## config.mk

```make
export PLATFORM = ihp-sg13g2
export DESIGN_NAME = sram_write_buffer
export DESIGN_NICKNAME = d
export VERILOG_FILES = /design/src/rtl/sram_write_buffer.sv
export SDC_FILE = /design/constraint.sdc
export NUM_CORES = 1
export LEC_CHECK = 0
export ABC_AREA = 1
export BUFFER_PORTS_ARGS = -buffer_cell sg13g2_buf_2
export CORE_MARGIN = 20
export CORE_UTILIZATION = 30
export CTS_CLUSTER_SIZE = 7
export DETAILED_ROUTE_END_ITERATION = 10
export MAX_ROUTING_LAYER = Metal4
export PLACE_DENSITY = 0.56
export SYNTH_ARGS = -nofsm -noshare
export SYNTH_HDL_FRONTEND = slang
export SYNTH_SLANG_ARGS = --single-unit
export TNS_END_PERCENT = 5
```

## constraint.sdc

```tcl
create_clock -name clk -period 1.5 [get_ports clk]
set_clock_uncertainty 0.1 [all_clocks]
set_input_delay 0 -clock clk [delete_from_list [all_inputs] [get_ports clk]]
set_output_delay 0 -clock clk [all_outputs]
set_load 0.01 [all_outputs]
```

## src/rtl/sram_write_buffer.sv

```systemverilog
// In-order store buffer between the core data port and the SRAM-to-AXI bridge; reads wait for the buffer to drain.
// Latency: write ack one cycle after accept, mem_req from the next cycle; read ack combinational with mem_data_ok.
// Backpressure: cpu_addr_ok drops when full or a read is outstanding; WB_UNCACHED_STRICT_EN makes uncached writes synchronous.

module wb_fifo #(
  parameter int W     = 8,
  parameter int DEPTH = 4
) (
  input  logic                       clk,
  input  logic                       rst,
  input  logic                       push,
  input  logic [W-1:0]               push_dat,
  input  logic                       pop,
  output logic [W-1:0]               head_dat,
  output logic [$clog2(DEPTH):0]     count
);
  localparam int PW = $clog2(DEPTH);
  localparam int CW = PW + 1;

  logic [W-1:0]  store_q [DEPTH];
  logic [PW-1:0] wr_ptr;
  logic [PW-1:0] rd_ptr;

  always_ff @(posedge clk) begin
    if (rst) begin
      wr_ptr <= '0;
      rd_ptr <= '0;
      count  <= '0;
    end else begin
      if (push) wr_ptr <= wr_ptr + PW'(1);
      if (pop)  rd_ptr <= rd_ptr + PW'(1);
      count <= count + CW'(push) - CW'(pop);
    end
  end

  // Storage needs no reset: an entry is only read after it has been written.
  always_ff @(posedge clk) begin
    if (push) store_q[wr_ptr] <= push_dat;
  end

  assign head_dat = store_q[rd_ptr];
endmodule

module sram_write_buffer #(
  parameter int DEPTH = 4
) (
  input  logic        clk,
  input  logic        rst,
  input  logic        cpu_req,
  input  logic        cpu_wr,
  input  logic [1:0]  cpu_size,
  input  logic [31:0] cpu_addr,
  input  logic [31:0] cpu_wdata,
  input  logic        cpu_uncached,
  output logic        cpu_addr_ok,
  output logic        cpu_data_ok,
  output logic [31:0] cpu_rdata,
  output logic        mem_req,
  output logic        mem_wr,
  output logic [1:0]  mem_size,
  output logic [31:0] mem_addr,
  output logic [31:0] mem_wdata,
  output logic        mem_uncached,
  input  logic        mem_addr_ok,
  input  logic        mem_data_ok,
  input  logic [31:0] mem_rdata
);
  localparam int CW = $clog2(DEPTH) + 1;

  typedef struct packed {
    logic [31:0] addr;
    logic [1:0]  size;
    logic [31:0] wdata;
    logic        uncached;
  } wb_entry_t;

  typedef enum logic [2:0] {IDLE, WR_ADDR, WR_DATA, RD_ADDR, RD_DATA} state_t;

  state_t        state;
  wb_entry_t     push_ent;
  wb_entry_t     head_ent;
  wb_entry_t     rd_hold;
  wb_entry_t     mem_ent;
  logic [CW-1:0] count;
  logic          in_read;
  logic          wr_side;
  logic          wr_accept;
  logic          rd_accept;
  logic          pop;
  logic          wr_ack_q;
  logic          unc_ok;
  logic          unc_sync;
  logic          unc_pend;
  logic          unc_done;

  assign push_ent = '{addr: cpu_addr, size: cpu_size, wdata: cpu_wdata, uncached: cpu_uncached};
  assign in_read  = (state == RD_ADDR) || (state == RD_DATA);
  assign wr_side  = (state == WR_ADDR) || (state == WR_DATA);

`ifdef WB_UNCACHED_STRICT_EN
  // A synchronous uncached write is the only entry in flight, so its pop is its completion.
  assign unc_ok   = !cpu_uncached || ((state == IDLE) && (count == '0));
  assign unc_sync = cpu_uncached;
  assign unc_done = unc_pend && (state == WR_DATA) && mem_data_ok;

  always_ff @(posedge clk) begin
    if (rst)                          unc_pend <= 1'b0;
    else if (wr_accept && unc_sync)   unc_pend <= 1'b1;
    else if (unc_done)                unc_pend <= 1'b0;
  end
`else
  assign unc_ok   = 1'b1;
  assign unc_sync = 1'b0;
  assign unc_pend = 1'b0;
  assign unc_done = 1'b0;
`endif

  // Occupancy is the registered count, so a same-cycle pop never makes room for a push.
  assign wr_accept = !rst && cpu_req && cpu_wr && (count < CW'(DEPTH)) && !in_read && !unc_pend && unc_ok;
  assign rd_accept = !rst && cpu_req && !cpu_wr && (state == IDLE) && (count == '0) && !unc_pend;
  assign pop       = (state == WR_DATA) && mem_data_ok;

  wb_fifo #(.W($bits(wb_entry_t)), .DEPTH(DEPTH)) u_fifo (
    .clk      (clk),
    .rst      (rst),
    .push     (wr_accept),
    .push_dat (push_ent),
    .pop      (pop),
    .head_dat (head_ent),
    .count    (count)
  );

  always_ff @(posedge clk) begin
    if (rst) begin
      state    <= IDLE;
      wr_ack_q <= 1'b0;
      rd_hold  <= '0;
    end else begin
      wr_ack_q <= wr_accept && !unc_sync;
      if (rd_accept) rd_hold <= push_ent;
      case (state)
        IDLE: begin
          if ((count != '0) || wr_accept) state <= WR_ADDR;
          else if (rd_accept)             state <= RD_ADDR;
        end
        WR_ADDR: if (mem_addr_ok) state <= WR_DATA;
        WR_DATA: begin
          // count >= 1 here, so the post-pop occupancy is nonzero iff count > 1 or a push lands.
          if (mem_data_ok) state <= ((count > CW'(1)) || wr_accept) ? WR_ADDR : IDLE;
        end
        RD_ADDR: if (mem_addr_ok) state <= RD_DATA;
        RD_DATA: if (mem_data_ok) state <= IDLE;
        default: state <= IDLE;
      endcase
    end
  end

  assign mem_ent      = wr_side ? head_ent : (in_read ? rd_hold : '0);
  assign mem_req      = (state == WR_ADDR) || (state == RD_ADDR);
  assign mem_wr       = wr_side;
  assign mem_size     = mem_ent.size;
  assign mem_addr     = mem_ent.addr;
  assign mem_wdata    = mem_ent.wdata;
  assign mem_uncached = mem_ent.uncached;

  assign cpu_addr_ok  = wr_accept || rd_accept;
  assign cpu_rdata    = (state == RD_DATA) ? mem_rdata : '0;
  assign cpu_data_ok  = !rst && (wr_ack_q || ((state == RD_DATA) && mem_data_ok) || unc_done);
endmodule

```

==> impl_metrics.xml, run 1 <==
<?xml version="1.0" encoding="UTF-8"?>
<metrics>
  <group name="sta">
    <metric name="setup_ws" unit="ps">-53.0</metric>
    <metric name="setup-violations-final" unit="">11</metric>
    <metric name="fanout_violations" unit="">0</metric>
    <metric name="timing.final.crit_period" unit="ps">1550</metric>
    <metric name="rsz0062_at_grt" unit="">yes</metric>
    <metric name="timing_worst_slew_pin_value" unit="ps">311</metric>
    <metric name="achievable-frequency" unit="MHz">644</metric>
    <metric name="final_max_slew_viol_count" unit="">0</metric>
    <metric name="final_min_period_over_clock_period" unit="%">104</metric>
    <metric name="finalHoldViolations" unit="">0</metric>
    <metric name="timing.slew.headroom" unit="%">87.6</metric>
    <metric name="final_hold_slack" unit="ps">37.3</metric>
    <metric name="setup-tns-final" unit="ps">-158</metric>
  </group>
  <group name="grt">
    <metric name="vias_in_the_first_global_route" unit="">15485</metric>
    <metric name="grt_remaining_overflow" unit="">0</metric>
    <metric name="grt_usage" unit="%">9.00</metric>
    <metric name="antenna_found_initial" unit="">0</metric>
    <metric name="grt_pass1_wl" unit="um">101000</metric>
    <metric name="grt_start_max_net_pins" unit="">9</metric>
  </group>
  <group name="synth">
    <metric name="synth_seq_area_share" unit="%">55.4</metric>
    <metric name="synth.distinct_cells" unit="">27</metric>
    <metric name="ys.flop_type" unit="">sg13g2_dfrbpq_1</metric>
    <metric name="postSynthRegisterBits" unit="">348</metric>
    <metric name="synthTopCellsByArea" unit="">sg13g2_dfrbpq_1 55%, sg13g2_o21ai_1 16%, sg13g2_nand2_1 6.6%</metric>
    <metric name="synth_largest_area_cell" unit="">sg13g2_dfrbpq_1</metric>
    <metric name="mapped_cells" unit="">1959</metric>
    <metric name="yosys_warnings" unit="">1</metric>
    <metric name="synth.cell_area" unit="sq um">30800</metric>
    <metric name="synth_area_per_cell" unit="sq um">15.7</metric>
    <metric name="yosys.area.top_type_share" unit="%">55.4</metric>
  </group>
  <group name="floorplanning">
    <metric name="coreArea" unit="sq um">102000</metric>
    <metric name="floorplan.die_area" unit="sq um">130000</metric>
    <metric name="placementRows" unit="">84</metric>
    <metric name="initial_core_utilization" unit="%">30.3</metric>
    <metric name="die_w" unit="um">360</metric>
    <metric name="design.portCount" unit="">208</metric>
    <metric name="die_height" unit="um">360</metric>
    <metric name="nWellTaps" unit="">0</metric>
  </group>
  <group name="detailed_routing">
    <metric name="ant_nets" unit="">0</metric>
    <metric name="route.metal3.wl" unit="um">31400</metric>
    <metric name="wl_metal2" unit="um">33500</metric>
    <metric name="drt_drc_violations_left" unit="">0</metric>
    <metric name="routed_wire_length_per_instance" unit="um">23.6</metric>
    <metric name="route.detailed.vias_per_inst" unit="">5.27</metric>
    <metric name="drt-initial-drc-count" unit="">442</metric>
    <metric name="via_count" unit="">14645</metric>
    <metric name="metal4WireLength" unit="um">666</metric>
    <metric name="drt_pre_antenna_iters" unit="">5</metric>
    <metric name="total_wire_length_after_detailed_routing" unit="um">65500</metric>
  </group>
  <group name="run_status">
    <metric name="violations_in_the_final_reports" unit="">negative setup slack</metric>
    <metric name="status" unit="">complete, but fails checks</metric>
  </group>
  <group name="critical_path">
    <metric name="timing.rr.start" unit="">state[1]</metric>
    <metric name="worst_setup_path_startpoint" unit="">state[1]</metric>
    <metric name="cp_slowest_cell" unit="">sg13g2_dfrbpq_2</metric>
    <metric name="critical_path.cell_chain" unit="">buf_2 &gt; buf_1 &gt; o21ai_1 &gt; buf_8 &gt; buf_16 &gt; buf_16 &gt; nand3_1 &gt; o21ai_1 &gt; buf_2</metric>
    <metric name="count_of_buffer_and_inverter_cells_on_the_critical_path" unit="">6</metric>
    <metric name="flop2flop_setup_slack" unit="ps">30</metric>
    <metric name="startpoint_type" unit="">flop</metric>
    <metric name="crit_path_end_kind" unit="">primary output</metric>
    <metric name="critical-path-max-stage-delay" unit="ps">190</metric>
    <metric name="critPathRequiredTime" unit="ps">1400</metric>
    <metric name="worstSetupPathDepth" unit="">9</metric>
    <metric name="timing.setup.critical_path_class" unit="">reg -&gt; out</metric>
    <metric name="crit_family" unit="">buffers and inverters</metric>
    <metric name="capturing_instance_or_port_of_the_critical_path" unit="">mem_wdata[0]</metric>
    <metric name="critPathMaxFanout" unit="">5</metric>
    <metric name="reg2reg_depth" unit="">10</metric>
    <metric name="arrival" unit="ps">1450</metric>
    <metric name="regToRegEndpoint" unit="">u_fifo.store_q[0][18]</metric>
  </group>
  <group name="placement">
    <metric name="detailedPlace.worstSlack" unit="ps">54.4</metric>
    <metric name="gpl.final_weighted_congestion" unit="">0.655</metric>
    <metric name="place_hpwl" unit="um">51000</metric>
    <metric name="place_inst" unit="">2629</metric>
    <metric name="buffer_ports.inserted" unit="">207</metric>
  </group>
  <group name="power">
    <metric name="power.ir.vdd_worst" unit="uV">39400</metric>
    <metric name="total_power_per_unit_cell_area" unit="nW/um^2">795</metric>
    <metric name="p_leak" unit="nW">4060</metric>
  </group>
  <group name="cells_and_area">
    <metric name="antenna-diode-count" unit="">0</metric>
    <metric name="flow.area_growth_from_synthesis" unit="%">31.8</metric>
    <metric name="share_of_final_layout_standard_cells_stronger_than_drive_strength_1" unit="%">15.6</metric>
    <metric name="stdcell_count" unit="">2779</metric>
    <metric name="num-nets-final" unit="">2879</metric>
    <metric name="finalCoreUtilization" unit="%">39.9</metric>
  </group>
  <group name="clock_network">
    <metric name="cts-root-to-sink-buffers" unit="">3</metric>
    <metric name="tritoncts" unit="">built</metric>
    <metric name="cts_max_level" unit="">3</metric>
    <metric name="clock_sink_count" unit="">348</metric>
    <metric name="post_cts_clock_slew_at_the_launch_and_capture_registers_of_the_worst_setup_and_hold_paths" unit="ps">30</metric>
    <metric name="cts_inserted_buffers" unit="">59</metric>
    <metric name="cts_root_buffer" unit="">sg13g2_buf_16</metric>
    <metric name="insertion_delay" unit="ps">290</metric>
  </group>
  <group name="hold_path">
    <metric name="min_path_type" unit="">in -&gt; reg</metric>
  </group>
  <group name="run">
    <metric name="timing.max_cap.violations" unit="">0</metric>
  </group>
</metrics>
## where the power goes
part / internal (mW) / switching (mW)
Combinational: 3.18 / 3.66
Sequential: 15.4 / 0.686
Clock: 6.29 / 2.99
## cell type report
cell class / instances / area (sq um)
inverter: 288 / 1590
fill: 6394 / 61100
timing repair buffer: 555 / 6260
sequential: 348 / 17100
tie: 348 / 2530
clock inverter: 1 / 7.26
multi-input combinational: 1174 / 10200
clock buffer: 65 / 2950
## synthesized netlist by cell type, types with 8 or more instances
cell / instances
sg13g2_nor2_1: 10
sg13g2_inv_1: 286
sg13g2_buf_2: 39
sg13g2_nor3_1: 8
sg13g2_a21oi_1: 205
sg13g2_buf_8: 44
sg13g2_nor2b_1: 38
sg13g2_nand2_1: 280
sg13g2_nand3_1: 74
sg13g2_buf_1: 58
sg13g2_dfrbpq_1: 348
sg13g2_o21ai_1: 540
## repair_timing
item,CTS,global route
pin swaps,7,12
hold buffers,73,0
endpoints found under the setup margin,76,182
setup buffers,6,5
cloned,0,0
resized for setup,64,52
endpoints found under the hold margin,347,0
## cells by family (layout without fill, tap and decap cells)
kind of cell | Yosys count | count (layout) | share of synthesized area (%)
and+or+nand+nor | 425 | 425 | 10.9
DFF | 348 | 348 | 55.4
AOI/OAI and AO/OA | 748 | 748 | 22.1
buffers and inverters | 436 | 909 | 11.5
other | 1 | 348 | 0.0236
xor gates and xnor gates | 1 | 1 | 0.0472
## through the flow
stage                     instance area, sq um  power, mW
after detailed placement                 35700       22.0
after global placement                   35700       21.9
after global routing                     40600       33.7
final                                    40600       32.2
after floorplan                          33300       19.6
after CTS                                40200       32.0
## cells in the final DEF (no fill, tap or decap), types with 73 or more instances in the layout
cell type / netlist / routed
sg13g2_buf_1: 58 / 144
sg13g2_a21oi_1: 205 / 205
sg13g2_inv_1: 286 / 281
sg13g2_tiehi: 1 / 348
sg13g2_dfrbpq_1: 348 / 343
sg13g2_o21ai_1: 540 / 540
sg13g2_buf_2: 39 / 269
sg13g2_buf_16: 2 / 76
sg13g2_nand2_1: 280 / 278
sg13g2_dlygate4sd3_1: 0 / 73
sg13g2_nand3_1: 74 / 74
## metal layers
| metal | share of wire [%] | global-route usage [%] | vias up |
|---|---|---|---|
| Metal5 | 0 | - | - |
| Metal4 | 1.0 | 0.0324 | 0 |
| Metal3 | 48 | 11.7 | 119 |
| Metal2 | 51 | 14.5 | 6557 |
| Metal1 | - | - | 7969 |
## tightest hold or removal path: cells and delay by family
family,cells,cell delay [ps]
buffers and inverters,2,200
and+or+nand+nor,3,180
## registers in the layout, indices dropped and copies added (netlist names), named ones only
| name | count |
|---|---|
| state | 3 |
| u_fifo.wr_ptr | 2 |
| u_fifo.store_q | 268 |
| rd_hold | 67 |
| u_fifo.rd_ptr | 2 |
| wr_ack_q | 1 |
| u_fifo.count | 3 |
## worst min path at each step
stage               cells after the start      endpoint    startpoint  slack [ps]
finish                                  5      wr_ack_q       cpu_req          40
global placement                        2          flop           rst          90
detailed placement                      2          flop           rst         100
floorplan                               1  cpu_rdata[0]  mem_rdata[0]         -30
CTS                                     5      wr_ack_q       cpu_req          10
global route                            5      wr_ack_q       cpu_req          30
(Power assumes the default switching activity.)
==> run 2, diff against run 1 <==
- CORE_MARGIN: 20 -> 30
- REMOVE_ABC_BUFFERS: not set -> 1
==> impl_metrics.xml, run 2 (same netlist as run 1, synthesis figures left out) <==
<?xml version="1.0" encoding="UTF-8"?>
<metrics>
  <group name="run_status">
    <metric name="status" unit="">complete, but fails checks</metric>
    <metric name="violations_in_the_final_reports" unit="">negative setup slack</metric>
  </group>
  <group name="critical_path">
    <metric name="timing.setup.critical_path_class" unit="">reg -&gt; out</metric>
    <metric name="count_of_buffer_and_inverter_cells_on_the_critical_path" unit="">6</metric>
    <metric name="startpoint_type" unit="">flop</metric>
    <metric name="critPathRequiredTime" unit="ps">1400</metric>
    <metric name="cp_slowest_cell" unit="">sg13g2_dfrbpq_2</metric>
    <metric name="critical-path-max-stage-delay" unit="ps">190</metric>
    <metric name="arrival" unit="ps">1450</metric>
    <metric name="crit_family" unit="">buffers and inverters</metric>
    <metric name="critical_path.cell_chain" unit="">buf_1 &gt; nor3_2 &gt; inv_2 &gt; o21ai_1 &gt; buf_8 &gt; buf_16 &gt; buf_16 &gt; nand3_1 &gt; o21ai_1 &gt; buf_2</metric>
    <metric name="critPathMaxFanout" unit="">8</metric>
    <metric name="crit_path_end_kind" unit="">primary output</metric>
  </group>
  <group name="cells_and_area">
    <metric name="mostFrequentLayoutCells" unit="">540 x sg13g2_o21ai_1, 348 x sg13g2_tiehi, 345 x sg13g2_dfrbpq_1</metric>
    <metric name="largest_register_ffs" unit="">268</metric>
    <metric name="share_of_final_layout_standard_cells_stronger_than_drive_strength_1" unit="%">15.9</metric>
    <metric name="stdcell_count" unit="">2807</metric>
    <metric name="final_area" unit="sq um">40800</metric>
    <metric name="flow.area_growth_from_synthesis" unit="%">32.6</metric>
    <metric name="antenna-diode-count" unit="">0</metric>
    <metric name="num-nets-final" unit="">2907</metric>
    <metric name="layout_commonest_cell" unit="">sg13g2_o21ai_1</metric>
    <metric name="finalCoreUtilization" unit="%">40.2</metric>
    <metric name="top_regs" unit="">u_fifo.store_q (268), rd_hold (67)</metric>
    <metric name="largest-register" unit="">u_fifo.store_q</metric>
  </group>
  <group name="clock_network">
    <metric name="cts-root-to-sink-buffers" unit="">3</metric>
    <metric name="cts_max_level" unit="">3</metric>
    <metric name="tritoncts" unit="">built</metric>
    <metric name="cts_inserted_buffers" unit="">59</metric>
    <metric name="clock_sink_count" unit="">348</metric>
    <metric name="insertion_delay" unit="ps">290</metric>
    <metric name="cts_root_buffer" unit="">sg13g2_buf_16</metric>
    <metric name="post_cts_clock_slew_at_the_launch_and_capture_registers_of_the_worst_setup_and_hold_paths" unit="ps">20</metric>
  </group>
  <group name="sta">
    <metric name="finalHoldViolations" unit="">0</metric>
    <metric name="setup-tns-final" unit="ps">-648</metric>
    <metric name="timing.final.crit_period" unit="ps">1550</metric>
    <metric name="rsz0062_at_grt" unit="">yes</metric>
    <metric name="final_min_period_over_clock_period" unit="%">103</metric>
    <metric name="timing.slew.headroom" unit="%">87.4</metric>
    <metric name="achievable-frequency" unit="MHz">646</metric>
    <metric name="final_max_slew_viol_count" unit="">0</metric>
    <metric name="final_hold_slack" unit="ps">101</metric>
    <metric name="timing_worst_slew_pin_value" unit="ps">315</metric>
    <metric name="fanout_violations" unit="">0</metric>
    <metric name="setup-violations-final" unit="">31</metric>
    <metric name="setup_ws" unit="ps">-48.9</metric>
  </group>
  <group name="placement">
    <metric name="detailedPlace.worstSlack" unit="ps">49.5</metric>
    <metric name="gpl.final_weighted_congestion" unit="">0.712</metric>
    <metric name="placement.cell_area" unit="sq um">36000</metric>
    <metric name="place_hpwl" unit="um">53000</metric>
    <metric name="buffer_ports.inserted" unit="">207</metric>
    <metric name="place_inst" unit="">2644</metric>
  </group>
  <group name="detailed_routing">
    <metric name="route.detailed.vias_per_inst" unit="">5.29</metric>
    <metric name="drt_drc_violations_left" unit="">0</metric>
    <metric name="total_wire_length_after_detailed_routing" unit="um">68600</metric>
    <metric name="drt_pre_antenna_iters" unit="">4</metric>
    <metric name="ant_nets" unit="">0</metric>
    <metric name="drt-initial-drc-count" unit="">500</metric>
    <metric name="via_count" unit="">14842</metric>
    <metric name="routed_wire_length_per_instance" unit="um">24.4</metric>
  </group>
  <group name="power">
    <metric name="p_seq_share" unit="%">49.9</metric>
    <metric name="power_frac_comb" unit="%">21.3</metric>
    <metric name="p_leak" unit="nW">4040</metric>
    <metric name="clock_power_share" unit="%">28.8</metric>
    <metric name="p_sw" unit="mW">7.42</metric>
    <metric name="internal_power" unit="mW">24.9</metric>
    <metric name="power.ir.vdd_worst" unit="uV">18900</metric>
    <metric name="switching_share" unit="%">23.0</metric>
    <metric name="p_total" unit="mW">32.3</metric>
    <metric name="total_power_per_unit_cell_area" unit="nW/um^2">792</metric>
  </group>
  <group name="hold_path">
    <metric name="min_path_type" unit="">in -&gt; out</metric>
  </group>
  <group name="grt">
    <metric name="grt_usage" unit="%">8.41</metric>
    <metric name="vias_in_the_first_global_route" unit="">15356</metric>
    <metric name="antenna_found_initial" unit="">0</metric>
    <metric name="grt_pass1_wl" unit="um">104000</metric>
    <metric name="grt_start_max_net_pins" unit="">9</metric>
    <metric name="grt_remaining_overflow" unit="">0</metric>
  </group>
  <group name="floorplanning">
    <metric name="nWellTaps" unit="">0</metric>
    <metric name="design.portCount" unit="">208</metric>
    <metric name="coreArea" unit="sq um">102000</metric>
    <metric name="initial_core_utilization" unit="%">30.3</metric>
    <metric name="placementRows" unit="">84</metric>
    <metric name="floorplan.die_area" unit="sq um">145000</metric>
    <metric name="die_w" unit="um">380</metric>
    <metric name="die_height" unit="um">380</metric>
  </group>
  <group name="run">
    <metric name="timing.max_cap.violations" unit="">0</metric>
  </group>
</metrics>
run 2: changes by cell type in the layout (fill, tap and decap cells not counted), sizes merged:
cell | before | now
buf | 547 | 575
run 2: worst paths after layout:
kind	startpoint	to	slack, ps	cells after the start
worst max register to register	state[0]	state[1]	60	12
worst min register to register	u_fifo.store_q[1][47]	u_fifo.store_q[1][47]	190	2
worst max-delay path	state[0]	mem_addr[10]	-50	10
worst min-delay path	mem_rdata[12]	cpu_rdata[12]	100	3
run 2: routing by layer:
layer / track usage [%] / vias to the layer above / wire length [um]
Metal1: - / 8030 / -
Metal2: 14.3 / 6618 / 35400
Metal3: 10.4 / 194 / 32200
Metal4: 0 / 0 / 1000
Metal5: - / - / 0
run 2: area by class of cell:
class                   instances  area [sq um]
clock buffers                  65          2950
multi-input cells            1174         10200
flip-flops and latches        348         17100
fillers                      6340         60700
tie cells                     348          2530
repair buffers                583          6480
inverters                     288          1590
clock inverters                 1          7.26
run 2: what timing repair did:
item	in CTS	in global routing
setup buffers	21	10
resized for setup	52	46
endpoints found under the setup margin	73	192
cloned	0	0
pin swaps	4	5
hold buffers	73	0
hold endpoints to repair	344	0
run 2: tightest hold or removal path: cells and delay by family:
family / cells / cell delay, ps
buf+inv: 2 / 140
simple gates: 1 / 60
run 2: power by group through the flow:
stage               Clock [mW]  Sequential [mW]  Combinational (mW)
CTS                       9.44             16.1                6.75
global placement             0             16.2                5.92
global route              9.81             16.3                7.71
finish                    9.31             16.1                6.87
detailed placement           0             16.2                6.01
floorplan                    0             16.2                3.17
